$ cat src/rtl/mem_port_arbiter_if.sv
// mem_port_arbiter_if: requester handshakes plus the shared memory port
interface mem_port_arbiter_if #(
  parameter int ADDR_WIDTH = 12,
  parameter int DWIDTH     = 16
);
  logic                  i_f_req, i_d_req, i_x_req;
  logic                  i_f_we, i_d_we, i_x_we;
  logic [ADDR_WIDTH-1:0] i_f_addr, i_d_addr, i_x_addr;
  logic [DWIDTH-1:0]     i_f_wdata, i_d_wdata, i_x_wdata;
  logic                  o_f_gnt, o_d_gnt, o_x_gnt;
  logic                  o_f_rvalid, o_d_rvalid, o_x_rvalid;
  logic [DWIDTH-1:0]     o_rdata;
  logic [ADDR_WIDTH-1:0] o_mem_addr;
  logic                  o_mem_we;
  logic                  o_mem_ce;
  logic [DWIDTH-1:0]     o_mem_wdata;
  logic [DWIDTH-1:0]     i_mem_rdata;
  logic                  o_busy;
  modport slave (
    input  i_f_req, i_d_req, i_x_req, i_f_we, i_d_we, i_x_we,
           i_f_addr, i_d_addr, i_x_addr, i_f_wdata, i_d_wdata, i_x_wdata, i_mem_rdata,
    output o_f_gnt, o_d_gnt, o_x_gnt, o_f_rvalid, o_d_rvalid, o_x_rvalid,
           o_rdata, o_mem_addr, o_mem_we, o_mem_ce, o_mem_wdata, o_busy
  );
  modport master (
    output i_f_req, i_d_req, i_x_req, i_f_we, i_d_we, i_x_we,
           i_f_addr, i_d_addr, i_x_addr, i_f_wdata, i_d_wdata, i_x_wdata, i_mem_rdata,
    input  o_f_gnt, o_d_gnt, o_x_gnt, o_f_rvalid, o_d_rvalid, o_x_rvalid,
           o_rdata, o_mem_addr, o_mem_we, o_mem_ce, o_mem_wdata, o_busy
  );
endinterface

$ cat src/rtl/mem_port_arbiter.sv
// mem_port_arbiter: round-robin sharing of one memory port among fetch, data and I/O
module mem_port_arbiter #(
  parameter int ADDR_WIDTH = 12,
  parameter int DWIDTH     = 16,
  parameter int RD_LAT     = 1
) (
  input logic clk,
  input logic reset,
  mem_port_arbiter_if.slave bus
);
  typedef enum logic [1:0] {IDLE, ISSUE, WAIT} state_t;
  generate
    if (RD_LAT < 1 || RD_LAT > 3) begin : g_bad_lat
      $error("mem_port_arbiter: RD_LAT must be 1..3");
    end
  endgenerate
  localparam logic [1:0] CNT_INIT = 2'(RD_LAT - 1);
  state_t                r_state, w_state_nxt;
  logic [1:0]            r_last, r_win, r_cnt, w_last_nxt, w_win_nxt, w_cnt_nxt;
  logic                  r_we, w_we_nxt, w_sel_we;
  logic [ADDR_WIDTH-1:0] r_addr, w_addr_nxt, w_sel_addr;
  logic [DWIDTH-1:0]     r_wdata, w_wdata_nxt, w_sel_wdata;
  logic [2:0]            w_req, w_gnt, w_rv;
  logic [1:0]            w_p0, w_p1, w_pick;
  function automatic logic [1:0] nxt(input logic [1:0] p);
    return p == 2'd2 ? 2'd0 : p + 2'd1;
  endfunction
  assign w_req       = {bus.i_x_req, bus.i_d_req, bus.i_f_req};
  assign w_p0        = nxt(r_last);
  assign w_p1        = nxt(w_p0);
  assign w_pick      = w_req[w_p0] ? w_p0 : w_req[w_p1] ? w_p1 : r_last;
  assign w_sel_we    = w_pick == 2'd0 ? bus.i_f_we    : w_pick == 2'd1 ? bus.i_d_we    : bus.i_x_we;
  assign w_sel_addr  = w_pick == 2'd0 ? bus.i_f_addr  : w_pick == 2'd1 ? bus.i_d_addr  : bus.i_x_addr;
  assign w_sel_wdata = w_pick == 2'd0 ? bus.i_f_wdata : w_pick == 2'd1 ? bus.i_d_wdata : bus.i_x_wdata;
  assign bus.o_rdata = bus.i_mem_rdata;
  assign {bus.o_x_gnt, bus.o_d_gnt, bus.o_f_gnt}          = w_gnt;
  assign {bus.o_x_rvalid, bus.o_d_rvalid, bus.o_f_rvalid} = w_rv;
  // next-state, transaction capture and all FSM-driven outputs
  always_comb begin
    w_state_nxt     = r_state;
    w_last_nxt      = r_last;
    w_win_nxt       = r_win;
    w_we_nxt        = r_we;
    w_addr_nxt      = r_addr;
    w_wdata_nxt     = r_wdata;
    w_cnt_nxt       = r_cnt;
    w_gnt           = '0;
    w_rv            = '0;
    bus.o_mem_ce    = 1'b0;
    bus.o_mem_we    = 1'b0;
    bus.o_mem_addr  = '0;
    bus.o_mem_wdata = '0;
    bus.o_busy      = r_state != IDLE;
    case (r_state)
      IDLE: if (|w_req) begin
        w_state_nxt = ISSUE;
        w_last_nxt  = w_pick;
        w_win_nxt   = w_pick;
        w_we_nxt    = w_sel_we;
        w_addr_nxt  = w_sel_addr;
        w_wdata_nxt = w_sel_wdata;
      end
      ISSUE: begin
        w_gnt           = 3'b001 << r_win;
        bus.o_mem_ce    = 1'b1;
        bus.o_mem_we    = r_we;
        bus.o_mem_addr  = r_addr;
        bus.o_mem_wdata = r_wdata;
        w_state_nxt     = r_we ? IDLE : WAIT;
        w_cnt_nxt       = r_we ? r_cnt : CNT_INIT;
      end
      WAIT: if (r_cnt == 2'd0) begin
        w_rv        = 3'b001 << r_win;
        w_state_nxt = IDLE;
      end else begin
        w_cnt_nxt = r_cnt - 2'd1;
      end
      default: w_state_nxt = IDLE;
    endcase
  end
  // state register; reset drops any in-flight read and points rr at x so f goes first
  always_ff @(posedge clk or posedge reset) begin
    if (reset) begin
      r_state <= IDLE;
      r_last  <= 2'd2;
      r_win   <= 2'd0;
      r_we    <= 1'b0;
      r_addr  <= '0;
      r_wdata <= '0;
      r_cnt   <= 2'd0;
    end else begin
      r_state <= w_state_nxt;
      r_last  <= w_last_nxt;
      r_win   <= w_win_nxt;
      r_we    <= w_we_nxt;
      r_addr  <= w_addr_nxt;
      r_wdata <= w_wdata_nxt;
      r_cnt   <= w_cnt_nxt;
    end
  end
endmodule
$ cat src/flat_wrapper.sv
// flat-port wrapper written by rule: the top's interface ports become plain ports
module mem_port_arbiter_flat 
#(
  parameter int ADDR_WIDTH = 12,
  parameter int DWIDTH     = 16,
  parameter int RD_LAT     = 1
)
  (clk, reset, bus_i_f_req, bus_i_d_req, bus_i_x_req, bus_i_f_we, bus_i_d_we, bus_i_x_we, bus_i_f_addr, bus_i_d_addr, bus_i_x_addr, bus_i_f_wdata, bus_i_d_wdata, bus_i_x_wdata, bus_i_mem_rdata, bus_o_f_gnt, bus_o_d_gnt, bus_o_x_gnt, bus_o_f_rvalid, bus_o_d_rvalid, bus_o_x_rvalid, bus_o_rdata, bus_o_mem_addr, bus_o_mem_we, bus_o_mem_ce, bus_o_mem_wdata, bus_o_busy);
  mem_port_arbiter_if #(.ADDR_WIDTH(ADDR_WIDTH), .DWIDTH(DWIDTH)) bus_i ();
  input logic clk;
  input logic reset;
  input wire logic [$bits(bus_i.i_f_req)-1:0] bus_i_f_req;
  input wire logic [$bits(bus_i.i_d_req)-1:0] bus_i_d_req;
  input wire logic [$bits(bus_i.i_x_req)-1:0] bus_i_x_req;
  input wire logic [$bits(bus_i.i_f_we)-1:0] bus_i_f_we;
  input wire logic [$bits(bus_i.i_d_we)-1:0] bus_i_d_we;
  input wire logic [$bits(bus_i.i_x_we)-1:0] bus_i_x_we;
  input wire logic [$bits(bus_i.i_f_addr)-1:0] bus_i_f_addr;
  input wire logic [$bits(bus_i.i_d_addr)-1:0] bus_i_d_addr;
  input wire logic [$bits(bus_i.i_x_addr)-1:0] bus_i_x_addr;
  input wire logic [$bits(bus_i.i_f_wdata)-1:0] bus_i_f_wdata;
  input wire logic [$bits(bus_i.i_d_wdata)-1:0] bus_i_d_wdata;
  input wire logic [$bits(bus_i.i_x_wdata)-1:0] bus_i_x_wdata;
  input wire logic [$bits(bus_i.i_mem_rdata)-1:0] bus_i_mem_rdata;
  output wire logic [$bits(bus_i.o_f_gnt)-1:0] bus_o_f_gnt;
  output wire logic [$bits(bus_i.o_d_gnt)-1:0] bus_o_d_gnt;
  output wire logic [$bits(bus_i.o_x_gnt)-1:0] bus_o_x_gnt;
  output wire logic [$bits(bus_i.o_f_rvalid)-1:0] bus_o_f_rvalid;
  output wire logic [$bits(bus_i.o_d_rvalid)-1:0] bus_o_d_rvalid;
  output wire logic [$bits(bus_i.o_x_rvalid)-1:0] bus_o_x_rvalid;
  output wire logic [$bits(bus_i.o_rdata)-1:0] bus_o_rdata;
  output wire logic [$bits(bus_i.o_mem_addr)-1:0] bus_o_mem_addr;
  output wire logic [$bits(bus_i.o_mem_we)-1:0] bus_o_mem_we;
  output wire logic [$bits(bus_i.o_mem_ce)-1:0] bus_o_mem_ce;
  output wire logic [$bits(bus_i.o_mem_wdata)-1:0] bus_o_mem_wdata;
  output wire logic [$bits(bus_i.o_busy)-1:0] bus_o_busy;
  assign bus_i.i_f_req = bus_i_f_req;
  assign bus_i.i_d_req = bus_i_d_req;
  assign bus_i.i_x_req = bus_i_x_req;
  assign bus_i.i_f_we = bus_i_f_we;
  assign bus_i.i_d_we = bus_i_d_we;
  assign bus_i.i_x_we = bus_i_x_we;
  assign bus_i.i_f_addr = bus_i_f_addr;
  assign bus_i.i_d_addr = bus_i_d_addr;
  assign bus_i.i_x_addr = bus_i_x_addr;
  assign bus_i.i_f_wdata = bus_i_f_wdata;
  assign bus_i.i_d_wdata = bus_i_d_wdata;
  assign bus_i.i_x_wdata = bus_i_x_wdata;
  assign bus_i.i_mem_rdata = bus_i_mem_rdata;
  assign bus_o_f_gnt = bus_i.o_f_gnt;
  assign bus_o_d_gnt = bus_i.o_d_gnt;
  assign bus_o_x_gnt = bus_i.o_x_gnt;
  assign bus_o_f_rvalid = bus_i.o_f_rvalid;
  assign bus_o_d_rvalid = bus_i.o_d_rvalid;
  assign bus_o_x_rvalid = bus_i.o_x_rvalid;
  assign bus_o_rdata = bus_i.o_rdata;
  assign bus_o_mem_addr = bus_i.o_mem_addr;
  assign bus_o_mem_we = bus_i.o_mem_we;
  assign bus_o_mem_ce = bus_i.o_mem_ce;
  assign bus_o_mem_wdata = bus_i.o_mem_wdata;
  assign bus_o_busy = bus_i.o_busy;
  mem_port_arbiter #(.ADDR_WIDTH(ADDR_WIDTH), .DWIDTH(DWIDTH), .RD_LAT(RD_LAT)) u_core (.clk(clk), .reset(reset), .bus(bus_i));
endmodule
$ cat config.mk
export PLATFORM = asap7
export DESIGN_NAME = mem_port_arbiter_flat
export DESIGN_NICKNAME = d
export VERILOG_FILES = /design/src/rtl/mem_port_arbiter_if.sv /design/src/rtl/mem_port_arbiter.sv /design/src/flat_wrapper.sv
export SDC_FILE = /design/constraint.sdc
export NUM_CORES = 1
export LEC_CHECK = 0
export ABC_AREA = 0
export BUFFER_PORTS_ARGS = -buffer_cell BUFx2_ASAP7_75t_R
export CORE_ASPECT_RATIO = 1.25
export CORE_MARGIN = 1.5
export CORE_UTILIZATION = 50
export CORNER = BC
export CTS_CLUSTER_DIAMETER = 40
export DETAILED_ROUTE_END_ITERATION = 12
export PLACE_DENSITY = 0.93
export REMOVE_ABC_BUFFERS = 1
export SETUP_SLACK_MARGIN = 15.0
export SYNTH_ARGS = -nofsm -noshare
export SYNTH_HDL_FRONTEND = slang
export SYNTH_SLANG_ARGS = --single-unit
$ cat constraint.sdc
# times in ps, capacitances in fF
create_clock -name clk -period 600 [get_ports clk]
set_input_delay 60 -clock clk [delete_from_list [all_inputs] [get_ports clk]]
set_output_delay 60 -clock clk [all_outputs]
set_load 0.5 [all_outputs]
==> results.py, run 1 <==
metrics = {
    "die": {
        "fp.dieH_um": 12.7,
        "start_util_pct": 51.4,
        "fp.dieW_um": 10.7,
        "io_pins": 161,
        "rows": 35,
        "die_area_um2": 136,
        "core_um2": 73.0,
    },
    "clock_network": {
        "cts-buffers-inserted": 5,
        "cts_setup_buffers": 0,
        "cts.sinks": 36,
        "htree_levels": 2,
        "clk_pin_slew_worst_paths_ps": 24,
        "cts_tree": "built",
        "root_buffer": "BUFx2",
        "cts_buffer_depth": 2,
        "clock_latency_ps": 38,
        "hold_buffers": 0,
        "cts_resized": 0,
    },
    "placement": {
        "portBuffers": 128,
        "pre_cts_slack_ps": 281,
        "routabilityCongestion": 0.547,
        "hpwl_um": 738,
    },
    "pwr": {
        "p_per_area_mw_per_mm2": 14800,
        "p_switching_mw": 0.285,
        "p_leak_nw": 23.9,
        "pwr-share-clk_pct": 7.4,
        "ir_drop_mv": 3.78,
        "p_int_mw": 0.417,
        "netSwitchingFraction_pct": 40.6,
        "pwr-share-comb_pct": 62.9,
        "power_frac_seq_pct": 29.7,
    },
    "run": {
        "maxCapViolations": 0,
    },
    "synth": {
        "async_flop_share_pct": 100,
        "ys_types": 22,
        "syn_area_um2": 37.5,
        "syn-instance-count": 303,
        "ys_warn_count": 1,
        "synth_top_flop_cell": "DFFASRHQNx1",
        "ys_seq_elements": 36,
        "synth.avg_cell_area_um2": 0.124,
        "ys_seq_area_share_pct": 36.4,
    },
    "grt": {
        "grt.total_usage_pct": 8.43,
        "grt_max_degree": 62,
        "grt_pass1_vias": 3142,
        "grt-ovfl-total": 0,
        "grt_pass1_wl_um": 1480,
    },
    "route": {
        "drt_iter0_drc": 83,
        "routed-wl-m4_um": 162,
        "firstDrtPassIters": 4,
        "drc": 0,
        "ant_nets": 0,
        "wl_m3_um": 430,
        "wl_m2_um": 283,
        "wirelength_um": 964,
        "wl_per_cell_um": 1.92,
        "viasPerCell": 6.51,
        "via_count": 3269,
    },
    "cells_and_area": {
        "diodes": 0,
        "finalNetCount": 539,
        "drive_gt1_share_pct": 40.7,
        "area_delta_synth_final_pct": 26.9,
    },
    "setup_path": {
        "r2r-start": "u_core.r_win[0]$_DFFE_PP0P_",
        "startpoint_type": "flop",
        "cp-startpoint": "u_core.r_state[0]$_DFFE_PP0P_",
        "worstPathMaxFanout": 30,
        "cp.arrival_ps": 280,
        "endpoint_kind": "output pin",
        "required_ps": 540,
        "worstSetupPathType": "reg -> out",
    },
    "timing": {
        "slew_headroom_pct": 22.4,
        "hold_viol": 0,
        "slew_viol_final": 0,
        "layout_setup_ws_ps": 260,
        "fin_skew_ps": 3.52,
        "whs_ps": 43.2,
        "setup_viol": 0,
        "finalSetupTns_ps": 0,
        "rsz0062_at_grt": "no",
        "fmax_mhz": 2940,
        "timing.final.crit_share_pct": 56.7,
        "worst-slew-pin-transition_ps": 248,
        "period_needed_ps": 340,
    },
    "hold_path": {
        "hp-start": "u_core.r_cnt[0]$_DFFE_PP0P_",
        "hold_path.class": "reg -> reg",
    },
    "outcome": {
        "status": "complete, no violations",
    },
}
[cell usage in the layout (no fill, tap or decap)]
master and count:
INVx2 2, OAI21x1 2, OA21x2 1, AND3x1 35, BUFx8 1, NAND2x1 33
DFFASRHQNx1 36, BUFx3 1, BUFx2 135, AND2x2 3, OR3x1 33, TIEHIx1 36
AOI21x1 3, AND4x1 3, OR4x1 1, AO21x1 33, OA211x2 32, NOR3x1 1
NOR2x1 30, OR2x2 1, INVx1 10
[final timing paths]
kind | end | slack [ps] | cells after the start
max | bus_o_f_gnt | 260 | 5
max reg2reg | u_core.r_addr[6]$_DFFE_PP0P_ | 297 | 5
min in group asynchronous | u_core.r_wdata[12]$_DFFE_PP0P_ | 78 | 2
max in group asynchronous | u_core.r_last[1]$_DFFE_PP1P_ | 452 | 2
min reg2reg | u_core.r_cnt[0]$_DFFE_PP0P_ | 43 | 1
min | u_core.r_cnt[0]$_DFFE_PP0P_ | 43 | 1
[per-stage QoR]
| step | power [mW] | instances | instance area (um^2) | utilization, % |
|---|---|---|---|---|
| CTS | 0.702 | 502 | 47.6 | 65.2 |
| detailed placement | 0.652 | 494 | 46.9 | 64.3 |
| global route | 0.729 | 502 | 47.6 | 65.2 |
| global placement | 0.645 | 494 | 46.9 | 64.3 |
| floorplan | 0.547 | 295 | 35.5 | - |
| finish | 0.703 | 502 | 47.6 | 65.2 |
[area by class of cell]
cell class / count / area, um^2
sequential: 36 / 13.6
inverter: 12 / 0.554
tie: 36 / 1.57
clock buffer: 8 / 0.685
multi-input combinational: 211 / 19.7
tap: 70 / 2.04
fill: 435 / 25.4
timing repair buffer: 129 / 9.42
[cell usage after synthesis (2+ instances only)]
| master | count | share of area [%] |
|---|---|---|
| AND3x1 | 35 | 8.2 |
| INVx1 | 10 | 1.2 |
| AOI21x1 | 3 | 0.93 |
| BUFx3 | 2 | 0.47 |
| BUFx2 | 37 | 7.2 |
| INVx2 | 2 | 0.31 |
| AO21x1 | 33 | 7.7 |
| DFFASRHQNx1 | 36 | 36 |
| NAND2x1 | 33 | 7.7 |
| OR3x1 | 33 | 7.7 |
| OA211x2 | 32 | 10 |
| OAI21x1 | 2 | 0.62 |
| AND2x2 | 3 | 0.70 |
| NOR2x1 | 30 | 7.0 |
| AND4x1 | 3 | 0.82 |
| BUFx6f | 3 | 1.2 |
[sequential cells by signal, summed over array words and instances, names as in the netlist]
name            cells
u_core.r_addr      12
u_core.r_cnt        2
u_core.r_last       1
u_core.r_state      2
u_core.r_wdata     16
u_core.r_we         1
u_core.r_win        2
[critical path: stages (launching register included)]
cell	delay [ps]
DFFASRHQNx1	52
INVx1	13
NAND2x1	107
INVx1	33
AND3x1	21
BUFx2	13
[kinds of logic after synthesis]
kind of cell / count (synthesis) / share of synthesized area [%]
flip-flops: 36 / 36.4
AO/OA/AOI/OAI: 71 / 19.5
other: 1 / 0.117
buffers and inverters: 55 / 11.0
AND/OR/NAND/NOR: 140 / 33.0
[routing by layer]
layer / vias to the layer above / global-route usage (%) / share of wire [%]
M1: 1252 / - / -
M2: 1658 / 15.9 / 29
M3: 260 / 15.8 / 45
M4: 85 / 6.02 / 17
M5: 14 / 3.55 / 7.9
M6: 0 / 0.853 / 1.0
M7: - / 0 / 0
[power groups by stage]
stage / clock (mW) / sequential, mW / combinational [mW]
4_1_cts: 0.0523 / 0.209 / 0.441
3_3_place_gp: 0 / 0.211 / 0.434
5_1_grt: 0.0550 / 0.212 / 0.463
6_report: 0.0519 / 0.209 / 0.442
2_1_floorplan: 0 / 0.206 / 0.340
3_5_place_dp: 0 / 0.212 / 0.440
No activity file was read; power rests on OpenSTA's default activity.
==> inputs of run 2 (changes only) <==
--- a/config.mk
+++ b/config.mk
@@ -9,11 +9,11 @@
 export BUFFER_PORTS_ARGS = -buffer_cell BUFx2_ASAP7_75t_R
 export CORE_ASPECT_RATIO = 1.25
 export CORE_MARGIN = 1.5
-export CORE_UTILIZATION = 50
+export CORE_UTILIZATION = 42
 export CORNER = BC
 export CTS_CLUSTER_DIAMETER = 40
 export DETAILED_ROUTE_END_ITERATION = 12
-export PLACE_DENSITY = 0.93
+export PLACE_DENSITY = 0.84
 export REMOVE_ABC_BUFFERS = 1
 export SETUP_SLACK_MARGIN = 15.0
 export SYNTH_ARGS = -nofsm -noshare
==> constraint.sdc (replaced) <==
# times in ps, capacitances in fF
create_clock -name clk -period 280 [get_ports clk]
set_input_delay 28 -clock clk [delete_from_list [all_inputs] [get_ports clk]]
set_output_delay 28 -clock clk [all_outputs]
set_load 0.5 [all_outputs]
==> run 2 against run 1 <==
Worst hold slack worse by 35 ps. Power is 110% higher. Largest power group unchanged. Routed wire length grew 5.7%. Clock skew down 0.091 ps. Clock power rose by 110%. Critical path depth up 1. First-iteration DRC count grew 12%. Via count increased by 1.5%. Register-to-register slack worse by 260 ps. Clock-buffer cell count is the same. Flip-flop and latch count is the same.
==> results.py, run 2 (synthesis results as in run 1) <==
metrics = {
    "outcome": {
        "status": "complete, no violations",
    },
    "setup_path": {
        "r2r-start": "u_core.r_win[0]$_DFFE_PP0P_",
        "ff2ff_setup_slack_ps": 32,
        "required_ps": 304,
        "worstReg2RegEnd": "u_core.r_wdata[12]$_DFFE_PP0P_",
        "worstPathMaxFanout": 23,
        "r2r_cells": 6,
        "worstSetupPathType": "reg -> reg",
        "endpoint_kind": "flop",
        "startpoint_type": "flop",
        "cp.arrival_ps": 273,
    },
    "cells_and_area": {
        "drive_gt1_share_pct": 42.1,
        "area_delta_synth_final_pct": 29.9,
        "reg_top3": "u_core.r_wdata (16), u_core.r_addr (12)",
        "ff_latch_area_um2": 13.6,
        "finalNetCount": 549,
        "fin_cells": 518,
        "final_util_pct": 56.4,
        "num-fill-cells": 502,
        "final_common_cell": "BUFx2",
        "final_cell_mix": "BUFx2, DFFASRHQNx1, TIEHIx1",
        "diodes": 0,
        "multi_input_area_um2": 19.7,
        "largest_register_ffs": 16,
        "regMostFlops": "u_core.r_wdata",
    },
    "pwr": {
        "p_leak_nw": 24.7,
        "p_per_area_mw_per_mm2": 31000,
        "ir_drop_mv": 6.80,
    },
    "clock_network": {
        "hold_buffers": 0,
        "cts.sinks": 36,
        "clock_latency_ps": 38,
        "cts_setup_buffers": 0,
        "root_buffer": "BUFx2",
        "cts-buffers-inserted": 5,
        "htree_levels": 2,
        "cts_tree": "built",
        "clk_pin_slew_worst_paths_ps": 24,
        "cts_resized": 0,
        "cts_buffer_depth": 2,
    },
    "grt": {
        "grt-ovfl-total": 0,
        "grt_max_degree": 39,
        "grt.total_usage_pct": 7.68,
        "grt_pass1_vias": 3265,
        "grt_pass1_wl_um": 1540,
    },
    "timing": {
        "hold_viol": 0,
        "layout_setup_ws_ps": 31.8,
        "timing.final.crit_share_pct": 88.7,
        "fin_skew_ps": 3.43,
        "setup_viol": 0,
        "worst-slew-pin-transition_ps": 110,
        "fmax_mhz": 4030,
        "rsz0062_at_grt": "no",
        "period_needed_ps": 248,
        "slew_headroom_pct": 65.7,
        "slew_viol_final": 0,
    },
    "route": {
        "firstDrtPassIters": 4,
        "ant_nets": 0,
        "wirelength_um": 1020,
        "drc": 0,
        "drt_iter0_drc": 93,
        "wl_per_cell_um": 1.97,
        "viasPerCell": 6.41,
        "via_count": 3319,
    },
    "die": {
        "fp.dieW_um": 11.5,
        "rows": 38,
        "io_pins": 161,
        "die_area_um2": 155,
        "fp.dieH_um": 13.6,
        "start_util_pct": 43.4,
        "core_um2": 86.4,
    },
    "placement": {
        "routabilityCongestion": 0.561,
        "portBuffers": 128,
        "dpl.cell_count": 510,
        "pre_cts_slack_ps": 39.1,
        "hpwl_um": 817,
    },
    "run": {
        "maxCapViolations": 0,
    },
    "hold_path": {
        "hold_path.class": "in -> async",
    },
}
## run 2: cell type report
cell class | instances | area share (%)
Sequential cell | 36 | 28.0
Clock buffer | 8 | 1.41
Tap cell | 76 | 4.55
Multi-Input combinational cell | 211 | 40.4
Inverter | 12 | 1.14
Tie cell | 36 | 3.23
Timing Repair Buffer | 139 | 21.3
## run 2: power breakdown
| part | total [mW] | internal (mW) | switching (mW) | leakage [nW] |
|---|---|---|---|---|
| combinational | 0.951 | 0.491 | 0.460 | 20.0 |
| clock | 0.111 | 0.0491 | 0.0623 | 0.457 |
| sequential | 0.447 | 0.345 | 0.101 | 4.33 |
## run 2: how the worst max path moves through the flow
stage                                     start                        endpoint  cells past startpoint
floorplan                           bus_i_f_req    u_core.r_addr[0]$_DFFE_PP0P_                      5
global placement    u_core.r_win[0]$_DFFE_PP0P_   u_core.r_wdata[0]$_DFFE_PP0P_                      6
detailed placement  u_core.r_win[0]$_DFFE_PP0P_  u_core.r_wdata[12]$_DFFE_PP0P_                      6
CTS                 u_core.r_win[0]$_DFFE_PP0P_  u_core.r_wdata[12]$_DFFE_PP0P_                      6
global route        u_core.r_win[0]$_DFFE_PP0P_   u_core.r_addr[11]$_DFFE_PP0P_                      6
finish              u_core.r_win[0]$_DFFE_PP0P_  u_core.r_wdata[12]$_DFFE_PP0P_                      6
## run 2: per-layer routing
metal / share of wire, % / GRT usage, % / vias to the layer above / routed length (um)
M6: 0.79 / 0.626 / 0 / 8
M2: 32 / 14.3 / 1660 / 325
M1: - / - / 1272 / -
M3: 45 / 15.3 / 270 / 455
M5: 9.6 / 4.11 / 14 / 98
M7: 0 / 0 / - / 0
M4: 13 / 3.73 / 103 / 131
## run 2: critical path, stage by stage, from the launching register on
cell and delay (ps):
DFFASRHQNx1 71, INVx2 13, OR4x1 25, OA211x2 50, NAND2x1 23, BUFx3 23
OA211x2 24
## run 2: through the flow
step           TNS (ps)  cell area (um^2)  hold slack, ps  power, mW
4_1_cts               0              48.7            8.44       1.51
6_report              0              48.7            8.16       1.51
2_1_floorplan     -1338              35.5            40.5       1.17
3_5_place_dp          0              48.0            43.2       1.41
5_1_grt               0              48.7            8.81       1.57
3_3_place_gp          0              48.0            41.8       1.39
